**config.mk**
```make
export PLATFORM = ihp-sg13g2
export DESIGN_NAME = alu_mul
export DESIGN_NICKNAME = d
export VERILOG_FILES = /design/src/rtl/alu_mul.sv
export SDC_FILE = /design/constraint.sdc
export NUM_CORES = 1
export LEC_CHECK = 0
export ABC_CLOCK_PERIOD_IN_PS = 3800
export CORE_AREA = 20 20 298 218
export CTS_CLUSTER_DIAMETER = 150
export DETAILED_ROUTE_END_ITERATION = 10
export DIE_AREA = 0 0 318 238
export DONT_BUFFER_PORTS = 1
export PLACE_DENSITY = 0.73
export SYNTH_ARGS = -nofsm -noshare
export SYNTH_HDL_FRONTEND = slang
export SYNTH_SLANG_ARGS = --single-unit
export TNS_END_PERCENT = 100
```
**constraint.sdc**
```tcl
create_clock -name clk -period 3.8 [get_ports clk]
set_input_delay 0.76 -clock clk [delete_from_list [all_inputs] [get_ports clk]]
set_output_delay 0.76 -clock clk [all_outputs]
set_load 0.005 [all_outputs]
```
**src/rtl/alu_mul.sv**
```systemverilog
// Iterative radix-2 RV32M multiplier (MUL/MULH/MULHSU/MULHU), one multiplier bit per cycle.
// Optional ALU_MUL_EARLY_TERM_EN: leave BUSY once the remaining multiplier bits are all zero.
module alu_mul (
    input  logic        clk,
    input  logic        nReset,
    input  logic        alu_mul_stb_i,
    input  logic [4:0]  alu_mul_funct_i,
    input  logic [31:0] alu_mul_op1_i,
    input  logic [31:0] alu_mul_op2_i,
    output logic [31:0] alu_mul_res_o,
    output logic        alu_mul_done_o
);

    localparam int unsigned XLEN  = 32;
    localparam int unsigned PLEN  = 2 * XLEN;
    localparam int unsigned CNT_W = 5;

    localparam logic [4:0] FUNCT_MUL    = 5'd14;
    localparam logic [4:0] FUNCT_MULH   = 5'd15;
    localparam logic [4:0] FUNCT_MULHSU = 5'd16;
    localparam logic [4:0] FUNCT_MULHU  = 5'd17;

    typedef enum logic [1:0] {
        IDLE = 2'd0,
        BUSY = 2'd1,
        FIX  = 2'd2
    } state_t;

    state_t            state_q, state_d;
    logic [PLEN-1:0]   acc_q, acc_d;
    logic [PLEN-1:0]   mcand_q, mcand_d;
    logic [XLEN-1:0]   mplr_q, mplr_d;
    logic [CNT_W-1:0]  cnt_q, cnt_d;
    logic              neg_q, neg_d;
    logic              low_q, low_d;
    logic [XLEN-1:0]   res_q, res_d;
    logic              done_q, done_d;

    logic              supported_c;
    logic              sign1_c, sign2_c;
    logic [XLEN-1:0]   mag1_c, mag2_c;
    logic [PLEN-1:0]   acc_add_c;
    logic [XLEN-1:0]   mplr_shift_c;
    logic              last_iter_c;
    logic [PLEN-1:0]   prod_c;

    // Operand decode: signed operands become magnitudes, unsigned ones contribute sign 0.
    always_comb begin
        supported_c = (alu_mul_funct_i == FUNCT_MUL)    || (alu_mul_funct_i == FUNCT_MULH) ||
                      (alu_mul_funct_i == FUNCT_MULHSU) || (alu_mul_funct_i == FUNCT_MULHU);
        sign1_c     = ((alu_mul_funct_i == FUNCT_MULH) || (alu_mul_funct_i == FUNCT_MULHSU))
                      && alu_mul_op1_i[XLEN-1];
        sign2_c     = (alu_mul_funct_i == FUNCT_MULH) && alu_mul_op2_i[XLEN-1];
        mag1_c      = sign1_c ? XLEN'(~alu_mul_op1_i + XLEN'(1)) : alu_mul_op1_i;
        mag2_c      = sign2_c ? XLEN'(~alu_mul_op2_i + XLEN'(1)) : alu_mul_op2_i;
    end

    // Shift-add step and final sign fix-up.
    always_comb begin
        acc_add_c    = mplr_q[0] ? PLEN'(acc_q + mcand_q) : acc_q;
        mplr_shift_c = mplr_q >> 1;
`ifdef ALU_MUL_EARLY_TERM_EN
        last_iter_c  = (cnt_q == CNT_W'(XLEN - 1)) || (mplr_shift_c == '0);
`else
        last_iter_c  = (cnt_q == CNT_W'(XLEN - 1));
`endif
        prod_c       = neg_q ? PLEN'(~acc_q + PLEN'(1)) : acc_q;
    end

    always_ff @(posedge clk or negedge nReset) begin
        if (!nReset) begin
            state_q <= IDLE;
        end else begin
            state_q <= state_d;
        end
    end

    always_comb begin
        state_d = state_q;
        case (state_q)
            IDLE: begin
                if (alu_mul_stb_i) begin
                    state_d = supported_c ? BUSY : FIX;
                end
            end
            BUSY: begin
                if (last_iter_c) begin
                    state_d = FIX;
                end
            end
            FIX:     state_d = IDLE;
            default: state_d = IDLE;
        endcase
    end

    always_comb begin
        acc_d   = acc_q;
        mcand_d = mcand_q;
        mplr_d  = mplr_q;
        cnt_d   = cnt_q;
        neg_d   = neg_q;
        low_d   = low_q;
        res_d   = res_q;
        done_d  = 1'b0;
        case (state_q)
            IDLE: begin
                if (alu_mul_stb_i) begin
                    acc_d   = '0;
                    mcand_d = {{XLEN{1'b0}}, mag1_c};
                    mplr_d  = mag2_c;
                    cnt_d   = '0;
                    neg_d   = sign1_c ^ sign2_c;
                    low_d   = (alu_mul_funct_i == FUNCT_MUL);
                end
            end
            BUSY: begin
                acc_d   = acc_add_c;
                mcand_d = mcand_q << 1;
                mplr_d  = mplr_shift_c;
                cnt_d   = CNT_W'(cnt_q + CNT_W'(1));
            end
            FIX: begin
                res_d  = low_q ? prod_c[XLEN-1:0] : prod_c[PLEN-1:XLEN];
                done_d = 1'b1;
            end
            default: ;
        endcase
    end

    always_ff @(posedge clk or negedge nReset) begin
        if (!nReset) begin
            acc_q   <= '0;
            mcand_q <= '0;
            mplr_q  <= '0;
            cnt_q   <= '0;
            neg_q   <= 1'b0;
            low_q   <= 1'b0;
            res_q   <= '0;
            done_q  <= 1'b0;
        end else begin
            acc_q   <= acc_d;
            mcand_q <= mcand_d;
            mplr_q  <= mplr_d;
            cnt_q   <= cnt_d;
            neg_q   <= neg_d;
            low_q   <= low_d;
            res_q   <= res_d;
            done_q  <= done_d;
        end
    end

    assign alu_mul_res_o  = res_q;
    assign alu_mul_done_o = done_q;

endmodule

```
Word-level counts from Yosys, hierarchy flattened --
Cells that the tools add are included. W data, S select, Z words.
Word-level totals: bits in registers 202, input bits 72, logic and storage cells 58
Operators by class: eq/ne operators 10, add/sub/neg operators 5, multiplexer cells 18, reductions and logical operators 12, bitwise operators 4
Operators by type and width (number):
- $mux W64 | 4
- $pmux W64 S2 | 2
- $mux W32 | 4
- $add A32 B1 Y32 const B | 2
- $add A64 B1 Y64 const B | 1
- $add A64 B64 Y64 | 1
- $not A32 Y32 | 2
- $not A64 Y64 | 1
- $pmux W32 S2 | 1
- $eq A5 B5 Y1 const B | 3
- $eq A5 B4 Y1 const B | 2
- $pmux W5 S2 | 1
- $mux W2 | 3
- $ne A2 B2 Y1 const B | 3
- $reduce_and A2 Y1 | 3
- $add A5 B1 Y5 const B | 1
- $mux W5 | 1
- $logic_or A1 B1 Y1 | 4
- $pmux W2 S2 | 1
- $reduce_and A3 Y1 | 1
- $eq A2 B1 Y1 const B | 1
- $eq A2 B2 Y1 const B | 1
- $logic_and A1 B1 Y1 | 2
- $logic_not A2 Y1 | 1
- 3 further kinds | 3

Logic depth before layout (Yosys ltp) --
Gate-level depths: netlist of run 1.
word-level depth 7, gate-level depth with buffers 21, mapped depth without buffers 13

Worst setup path before layout of run 1 --
OpenSTA, ideal clock, no wires.
kind input to register, start point in alu_mul_op2_i[0], end point reg mplr_q[30], data required time 3672 ps, library setup time 128 ps, buffers on the path 4, stages 17, data arrival time 2612 ps, setup slack 1060 ps, path through or4_1 -> buf_1 -> nor4_2 -> nand3b_1 -> buf_2 -> nor4_2 -> and3_1 -> buf_1 -> nand3b_1 -> nor2_1 -> nand3b_1 -> buf_1 -> nor4_1 -> nand2b_1 -> and2_1 -> xnor2_1 -> a22oi_1
On the way: longest elaborated chain between the ends 5
Ends and longest elaborated chain:
- from (decl) | RTL line 9 | input logic [31:0] alu_mul_op2_i,
- $not A32 Y32 | RTL line 55 | mag2_c = sign2_c ? XLEN'(~alu_mul_op2_i + XLEN'(1)) : alu_mul_op2_i;
- $add A32 B1 Y32 | RTL line 55
- $mux W32 | RTL line 55
- $mux W32 | RTL line 107 | if (alu_mul_stb_i) begin
- $pmux W32 S2 | RTL line 105 | case (state_q)
- to (signal assigned) | RTL line 143 | mplr_q <= mplr_d;
- to (decl) | RTL line 32 | logic [XLEN-1:0] mplr_q, mplr_d;
Every way passes these cells. The select of a mux whose other input is x is not followed. A chain may end at the register's enable or synchronous reset.

Final worst setup path of run 1 --
start point in alu_mul_op1_i[0], end point reg mcand_q[30]
On the way: longest elaborated chain between the ends 5
Ends and longest elaborated chain:
- from (decl) | RTL line 8 | input logic [31:0] alu_mul_op1_i,
- $not A32 Y32 | RTL line 54 | mag1_c = sign1_c ? XLEN'(~alu_mul_op1_i + XLEN'(1)) : alu_mul_op1_i;
- $add A32 B1 Y32 | RTL line 54
- $mux W32 | RTL line 54
- $mux W64 | RTL line 107
- $pmux W64 S2 | RTL line 105
- to (signal assigned) | RTL line 142 | mcand_q <= mcand_d;
- to (decl) | RTL line 31 | logic [PLEN-1:0] mcand_q, mcand_d;
Every way passes these cells. The select of a mux whose other input is x is not followed.

==> results of run 1 <==
## cell usage after synthesis
master and n:
o21ai_1 291, buf_1 247, nand2_1 242, dfrbpq_1 202, nor2_1 153, xnor2_1 153, inv_1 138, a21oi_1 135
a22oi_1 109, xor2_1 64, nor3_1 60, a21o_1 58, nand3_1 51, and2_1 43, or2_1 41, a221oi_1 30
nor4_1 27, buf_2 25, nand2b_1 20, buf_4 19, or4_1 15, nand3b_1 13, or3_1 13, and3_1 12
nor4_2 10, nand4_1 9, nor2b_1 9, mux2_1 8, and4_1 6, nor3_2 4, buf_8 3, a21oi_2 1
nand2_2 1, nor2_2 1
## layout make-up
class,instances,area [um^2]
Clock buffer,34,1542
Timing Repair Buffer,182,1321
Multi-Input combinational cell,1579,15920
Fill cell,2995,24060
Sequential cell,202,9896
Inverter,138,751.2
## through the flow
| step | total power [mW] | instance area, um^2 | hold slack [ns] | util | setup slack [ns] |
|---|---|---|---|---|---|
| 4_1_cts | 7.164 | 29430 | 0.2845 | 0.5502 | 0.8468 |
| 2_1_floorplan | 4.896 | 28930 | 0.2616 | - | 1.060 |
| 3_3_place_gp | 5.112 | 27880 | 0.2721 | 0.5213 | 0.6476 |
| 5_1_grt | 7.471 | 29430 | 0.3038 | 0.5502 | 0.5346 |
| 3_5_place_dp | 5.177 | 27880 | 0.2765 | 0.5213 | 0.6386 |
| 6_report | 7.183 | 29430 | 0.2814 | 0.5502 | 0.7913 |
## worst max-delay path by stage
stage,startpoint,end,slack (ns),depth (start not counted)
after global routing,alu_mul_op1_i[0],mcand_q[30],0.53,13
after CTS,acc_q[2],alu_mul_res_o[31],0.85,14
final,alu_mul_op1_i[0],mcand_q[30],0.79,13
after floorplan,alu_mul_op2_i[0],mplr_q[30],1.06,17
after global placement,alu_mul_op1_i[0],mcand_q[30],0.65,13
after detailed placement,alu_mul_op2_i[0],mplr_q[31],0.64,13
## routing by layer
metal / vias to the layer above / wire length, um
Metal4: 2 / 2131
Metal2: 6848 / 29520
Metal5: - / 4
Metal3: 409 / 29950
Metal1: 7400 / -
## report_power, final
group	switching (mW)	internal, mW
Sequential	0.272	3.37
Clock	0.683	1.30
Combinational	0.992	0.565
## sequential cells by signal, summed over array words and instances (netlist names)
register and flops:
low_q 1, alu_mul_done_o 1, cnt_q 5, alu_mul_res_o 32, mcand_q 64, acc_q 64
state_q 2, neg_q 1, mplr_q 32
## kinds of logic after synthesis
kind of cell,after synthesis,share of synthesized area
multiplexers,8,0.005018
buffers and inverters,432,0.1078
flip-flops,202,0.3421
XOR/XNOR,217,0.1089
AND/OR/NAND/NOR,730,0.2207
AO/OA/AOI/OAI,624,0.2155
## cells in the final DEF, fill, tap and decap left out
cell type	netlist	final
o21ai_1	291	291
nand2_1	242	242
dfrbpq_1	202	202
buf_1	247	182
nor2_1	153	153
xnor2_1	153	153
inv_1	138	138
a21oi_1	135	135
a22oi_1	109	109
xor2_1	64	64
nor3_1	60	60
a21o_1	58	58
nand3_1	51	51
and2_1	43	43
or2_1	41	41
buf_16	0	34
a221oi_1	30	30
nor4_1	27	27
nand2b_1	20	20
or4_1	15	15
nand3b_1	13	13
or3_1	13	13
and3_1	12	12
nor4_2	10	10
nand4_1	9	9
nor2b_1	9	9
mux2_1	8	8
and4_1	6	6
nor3_2	4	4
a21oi_2	1	1
nor2_2	1	1
nand2_2	1	1
## critical path: cells and delay by family
family | cells | cell delay, ns
AOI/OAI and AO/OA | 2 | 0.26
xor gates and xnor gates | 1 | 0.09
buffers and inverters | 1 | 0.07
and+or+nand+nor | 9 | 1.94
==> results.yml, run 1 <==
run_status:
  status: "finished clean"
min_path:
  hold_depth: 2
  min_to: "mplr_q[14]"
  worstHoldStart: "mplr_q[14]"
  hp-class: "flop to flop"
logic_synthesis:
  syn_inst: 2213
  synthDistinctLibCells: 34
  syn_area_um2: 28930
  synth_seq_cells: 202
  syn_nets: 2285
  postSynthAreaPerCell_um2: 13.07
  ys_seq_area_frac: 0.3421
  synth_area_leaders: "dfrbpq_1 (34%), o21ai_1 (9.1%), xnor2_1 (7.7%), buf_1 (6.2%), nand2_1 (6.1%)"
  synth_top_area_share: 0.3421
  yosys_warnings: 1
  synth_area_leader_cell: "dfrbpq_1"
die:
  ioPinCount: 105
  fp.coreArea_um2: 53480
  die_area_um2: 75680
  die_w_um: 318
  die_h_um: 238
  initial_core_util: 0.5409
  std_cell_rows: 51
  well_tap_count: 0
power_and_ir_drop:
  power_density_nw_per_um2: 244.1
  vdd_drop_max_mv: 16.16
  leakage_nw: 1652
setup_path:
  timing.rr.start: "acc_q[2]"
  required_ns: 3.91
  critPathSlowestCell: "nor4_1"
  max_stage_delay_ns: 0.32
  reg2reg_to: "alu_mul_res_o[31]"
  crit_arrival_ns: 3.12
  r2r_cells: 14
  critPathLaunchType: "input pin"
  path_class: "input pin to flop"
  r2r_slack_ns: 0.83
  crit_chain: "or4_1 > nor4_2 > nand4_1 > nor4_1 > nand2_1 > nor2_2 > nand3b_1 > nand3b_1 > nor3_1 > inv_1 > o21ai_1 > xor2_1 > a221oi_1"
  cpMostUsedCell: "nand3b_1"
  end_kind: "flop"
  cp_max_fo: 5
clocking:
  clk_path_buf_depth: 3
  cts_sinks: 202
  cts_hold_buffers: 0
  cts_setup_buffers: 0
  cts_resized: 0
  cts_tree: "built"
  htreeDepth: 2
  worst_skew_pair.late_latency_ns: 0.26
  path_clk_slew_ns: 0.03
  cts_made_buffers: 31
  root_buffer: "buf_16"
finish:
  area_growth_pct: 1.718
  drive_gt1_frac: 0.02389
  final_cells: 2135
  diodes: 0
  final_nets: 2206
sta:
  setup_viol: 0
  finalMaxSlewViolations: 0
  maxSlewHeadroom: 0.7698
  min_period_over_period: 0.7918
  drv_fanout: 0
  finalHoldViolCount: 0
  finalSetupTns_ns: 0
  worst_pin_slew_ns: 0.5771
  rsz0062_at_grt: "no"
  skew_ns: 0.007120
  fmax_ghz: 0.3324
  fin_crit_ns: 3.009
grt:
  overflow: 0
  grt_pass1_vias: 14570
  grt_pass1_wl_um: 97150
  metal4_usage: 0.0005027
  antenna_found_initial: 0
  grt_max_degree: 203
  grt-busiest-layer: "Metal2"
  grt.total_usage: 0.1041
  use_metal2: 0.2384
  gr-usage-metal3: 0.1825
routing:
  drt_iter0_drc: 819
  ant_nets: 0
  avgRoutedWirePerCell_um: 28.85
  vias: 14660
  wl_um: 61600
  first_pass_iters: 5
  drc: 0
  via_per_inst: 6.866
placement:
  io_buffers: 0
  hpwl_um: 47910
  gp_congestion: 0.5044
  numPlacedInstances: 2101
job:
  maxCapViolCount: 0
Note: power is estimated with default switching activity, not from simulation.
==> run 2, diff against run 1 <==
- ABC_CLOCK_PERIOD_IN_PS: 3800 -> 2600
- PLACE_DENSITY: 0.73 -> 0.76
- clock period: 3.8 -> 2.6 ns (I/O delays scaled with it)
==> results.yml, run 2 (synthesis gave the netlist of run 1 again) <==
run_status:
  status: "finished clean"
sta:
  worst_pin_slew_ns: 0.6440
  finalSetupTns_ns: 0
  fin_crit_ns: 2.566
  setup_viol: 0
  skew_ns: 0.008720
  min_period_over_period: 0.9870
  drv_fanout: 0
  finalHoldViolCount: 0
  rsz0062_at_grt: "yes"
  fmax_ghz: 0.3897
  maxSlewHeadroom: 0.7432
  finalMaxSlewViolations: 0
die:
  die_h_um: 238
  std_cell_rows: 51
  die_area_um2: 75680
  fp.coreArea_um2: 53480
  well_tap_count: 0
  die_w_um: 318
  ioPinCount: 105
  initial_core_util: 0.5409
clocking:
  cts_hold_buffers: 0
  path_clk_slew_ns: 0.03
  root_buffer: "buf_16"
  cts_sinks: 202
  worst_skew_pair.late_latency_ns: 0.26
  clk_path_buf_depth: 3
  htreeDepth: 2
  cts_tree: "built"
  cts_made_buffers: 31
placement:
  hpwl_um: 49280
  gp_congestion: 0.5076
  io_buffers: 0
  dpl_cell_area_um2: 28600
routing:
  first_pass_iters: 5
  wl_um: 64000
  via_per_inst: 6.833
  drc: 0
  vias: 15510
  drt_iter0_drc: 941
  ant_nets: 0
  avgRoutedWirePerCell_um: 28.21
setup_path:
  crit_arrival_ns: 2.68
  required_ns: 2.71
  crit_chain: "nor3_1 > o21ai_1 > a221oi_1 > buf_1 > nor4_1 > a221oi_1 > buf_2 > nand3_1 > a21o_1 > o21ai_1 > nand3_1 > a221oi_1 > o21ai_1 > a21o_1 > a221oi_1"
  path_class: "flop to flop"
  cpMostUsedCell: "a221oi_1"
  critPathLaunchType: "flop"
  cp_max_fo: 5
  max_stage_delay_ns: 0.22
  critPathSlowestCell: "a221oi_1"
  end_kind: "flop"
finish:
  area_growth_pct: 5.733
  final_nets: 2340
  diodes: 0
  drive_gt1_frac: 0.04407
  postLayoutCellArea_um2: 30590
  fill_cells: 2925
  final_cell_mix: "o21ai_1 (291), buf_1 (291), nand2_1 (242), dfrbpq_1 (191)"
  reg_top3: "acc_q x64, mcand_q x64"
min_path:
  hp-class: "flop to flop"
power_and_ir_drop:
  vdd_drop_max_mv: 9.723
  total_power_mw: 10.79
  leakage_nw: 1592
  power_density_nw_per_um2: 352.7
grt:
  overflow: 0
  grt_pass1_vias: 14980
  antenna_found_initial: 0
  grt_pass1_wl_um: 98690
  grt.total_usage: 0.1058
  grt_max_degree: 203
job:
  maxCapViolCount: 0
-- run 2: changes by cell type in the layout (fill, tap and decap cells not counted), sizes merged --
cell	previous run	this run
buf	216	350
-- run 2: metal layers --
metal | share of wire | routed length, um | global-route usage | vias up
Metal1 | - | - | - | 7674
Metal2 | 0.47 | 30270 | 0.2402 | 7231
Metal3 | 0.48 | 30400 | 0.1849 | 584
Metal4 | 0.048 | 3064 | 0.001787 | 16
Metal5 | 0.0040 | 259 | 0.001344 | -
-- run 2: through the flow --
| step | hold slack [ns] | setup WS, ns | std cells | utilization |
|---|---|---|---|---|
| after global placement | 0.2745 | 0.06447 | 2196 | 0.5347 |
| after global routing | 0.2988 | -0.04355 | 2269 | 0.5719 |
| after detailed placement | 0.2778 | -0.04399 | 2196 | 0.5347 |
| final | 0.2871 | 0.03391 | 2269 | 0.5719 |
| after floorplan | 0.2616 | 0.001567 | 2213 | - |
| after CTS | 0.2850 | 0.004402 | 2230 | 0.5635 |
-- run 2: power by group --
group,switching [mW],internal [mW]
clock,0.991,1.90
combinational,1.62,1.02
sequential,0.329,4.93
total,2.94,7.85
-- run 2: final cells by class --
cell class / count / area (um^2) / area share
Timing Repair Buffer: 316 / 2355 / 0.07700
Inverter: 138 / 751.2 / 0.02456
Multi-Input combinational cell: 1579 / 16020 / 0.5238
Sequential cell: 202 / 9916 / 0.3242
Clock buffer: 34 / 1542 / 0.05042
-- run 2: repair_timing --
item                       4_1_cts  5_1_grt
setup buffers                    0       40
setup endpoints to repair        0       27
gates resized for setup          0       34
-- run 2: critical path, delay by kind of cell, from the launching register on --
| family | cells | cell delay, ns |
|---|---|---|
| compound gates | 9 | 1.41 |
| simple gates | 4 | 0.50 |
| buf+inv | 2 | 0.28 |
| flops | 1 | 0.21 |
-- run 2: final timing paths --
kind	start	endpoint	slack [ns]	depth (start not counted)
hold reg to reg	mplr_q[8]	mplr_q[8]	0.29	2
setup reg to reg	mcand_q[13]	acc_q[51]	0.03	15
setup / recovery	mcand_q[13]	acc_q[51]	0.03	15
max in group asynchronous	nReset	acc_q[60]	1.89	0
hold / removal	mplr_q[8]	mplr_q[8]	0.29	2
min in group asynchronous	nReset	mcand_q[57]	0.42	0
==> run 3, diff against run 2 <==
- REMOVE_ABC_BUFFERS: unset -> 1
==> results.yml, run 3 (synthesis gave the netlist of run 1 again) <==
finish:
  area_growth_pct: 5.902
  final_cell_mix: "o21ai_1 (291), buf_1 (287), nand2_1 (242), dfrbpq_1 (192), xnor2_1 (153)"
  diodes: 0
  reg_top3: "acc_q x64, mcand_q x64"
  layout_commonest_cell: "o21ai_1"
  final_nets: 2341
  postLayoutCellArea_um2: 30640
  fill_cells: 2897
  drive_gt1_frac: 0.04846
  finalCoreUtilization: 0.5728
sta:
  maxSlewHeadroom: 0.7879
  setup_viol: 1
  finalHoldViolCount: 0
  rsz0062_at_grt: "yes"
  setup_ws_ns: -0.02109
  drv_fanout: 0
  finalMaxSlewViolations: 0
  fmax_ghz: 0.3815
  worst_pin_slew_ns: 0.5318
  skew_ns: 0.006056
  finalSetupTns_ns: -0.02109
  fin_crit_ns: 2.621
  min_period_over_period: 1.008
grt:
  grt.total_usage: 0.1083
  grt_pass1_vias: 14880
  grt_max_degree: 203
  overflow: 0
  grt_pass1_wl_um: 100400
  antenna_found_initial: 0
run_status:
  status: "finished, violations left"
  violations: "negative setup slack"
power_and_ir_drop:
  leakage_nw: 1595
  total_power_mw: 10.89
  power_density_nw_per_um2: 355.5
  vdd_drop_max_mv: 6.836
placement:
  dpl_cell_area_um2: 28630
  dp_slack_ns: -0.03372
  hpwl_um: 49730
  gp_congestion: 0.5214
  io_buffers: 0
setup_path:
  cp.depth: 24
  r2r_cells: 24
  crit_chain: "or4_1 > nor4_2 > and4_1 > buf_1 > buf_1 > buf_1 > buf_1 > buf_1 > buf_1 > buf_1 > buf_1 > buf_1 > buf_1 > buf_1 > buf_1 > buf_1 > buf_1 > buf_1 > nand2b_1 > o21ai_1 > xnor2_1 > nand2_1 > o21ai_1 > mux2_1"
  path_buf_inv: 15
  path_class: "flop to flop"
  cp-startpoint: "acc_q[1]"
  critPathLaunchType: "flop"
  required_ns: 2.74
  max_stage_delay_ns: 0.24
  end_kind: "flop"
  crit_arrival_ns: 2.76
  cp_max_fo: 4
  cpMostUsedCell: "buf_1"
  crit_family: "buffers and inverters"
  critPathSlowestCell: "or4_1"
  timing.rr.start: "acc_q[1]"
clocking:
  htreeDepth: 2
  path_clk_slew_ns: 0.03
  cts_made_buffers: 31
  root_buffer: "buf_16"
  worst_skew_pair.late_latency_ns: 0.25
  clk_path_buf_depth: 3
  cts_sinks: 202
  cts_tree: "built"
die:
  initial_core_util: 0.5409
  die_area_um2: 75680
  well_tap_count: 0
  fp.coreArea_um2: 53480
  ioPinCount: 105
  std_cell_rows: 51
  die_h_um: 238
  die_w_um: 318
routing:
  vias: 15620
  first_pass_iters: 5
  drc: 0
  wl_um: 65730
  wl_metal4_um: 3208
  via_per_inst: 6.881
  ant_nets: 0
  drt-metal2-wl_um: 31030
  drt_iter0_drc: 1053
  wl_metal3_um: 31450
  avgRoutedWirePerCell_um: 28.96
min_path:
  hold_depth: 2
  worstHoldStart: "mplr_q[15]"
  hp-class: "flop to flop"
job:
  maxCapViolCount: 0
## run 3: changes by cell type in the layout (fill, tap and decap cells not counted), moves of 2 or more
| cell | delta |
|---|---|
| nor2_1 | -2 |
| nor2_2 | +2 |
| buf_2 | +5 |
| buf_1 | -4 |
## run 3: worst register-to-register path: stages, from the launching register on
cell,delay [ns]
dfrbpq_1,0.19
or4_1,0.24
nor4_2,0.13
and4_1,0.19
buf_1,0.08
buf_1,0.07
buf_1,0.07
buf_1,0.07
buf_1,0.08
buf_1,0.08
buf_1,0.08
buf_1,0.07
buf_1,0.06
buf_1,0.07
buf_1,0.09
buf_1,0.09
buf_1,0.07
buf_1,0.07
buf_1,0.10
nand2b_1,0.09
o21ai_1,0.12
xnor2_1,0.17
nand2_1,0.09
o21ai_1,0.05
mux2_1,0.10
## run 3: final cells by class
| type | instances | area (um^2) | share of cell area |
|---|---|---|---|
| flip-flops and latches | 202 | 9914 | 0.3236 |
| repair buffers | 317 | 2380 | 0.07770 |
| inverters | 138 | 751.2 | 0.02452 |
| multi-input cells | 1579 | 16050 | 0.5238 |
| clock buffers | 34 | 1542 | 0.05034 |
## run 3: stage by stage
stage	hold WS, ns	std cells
global route	0.3054	2270
finish	0.2839	2270
global placement	0.2725	2196
floorplan	0.2616	1919
CTS	0.2858	2232
detailed placement	0.2781	2196
## run 3: per-layer routing
layer	up-vias	part of all wire	track usage
Metal3	644	0.48	0.1884
Metal5	-	0.00062	0
Metal4	6	0.049	0.0008378
Metal1	7677	-	-
Metal2	7293	0.47	0.2493
## run 3: report_power, final
| part | total [mW] | internal (mW) | switching [mW] |
|---|---|---|---|
| Sequential | 5.26 | 4.93 | 0.335 |
| Clock | 2.90 | 1.90 | 0.993 |
| Combinational | 2.73 | 1.05 | 1.68 |
## run 3: timing repair
action | CTS | global route
resized for setup | 4 | 31
setup buffers | 2 | 38
gates cloned | 0 | 0
hold buffers | 0 | 0
hold endpoints to repair | 0 | 0
pin swaps | 6 | 36
setup endpoints to repair | 3 | 24
## run 3: worst paths after layout
| check | end | slack [ns] |
|---|---|---|
| setup / recovery | alu_mul_res_o[13] | -0.02 |
| hold / removal | mplr_q[15] | 0.28 |
| setup reg to reg | alu_mul_res_o[13] | -0.02 |
| hold reg to reg | mplr_q[15] | 0.28 |
| max in group asynchronous | acc_q[44] | 1.90 |
| min in group asynchronous | mcand_q[63] | 0.41 |
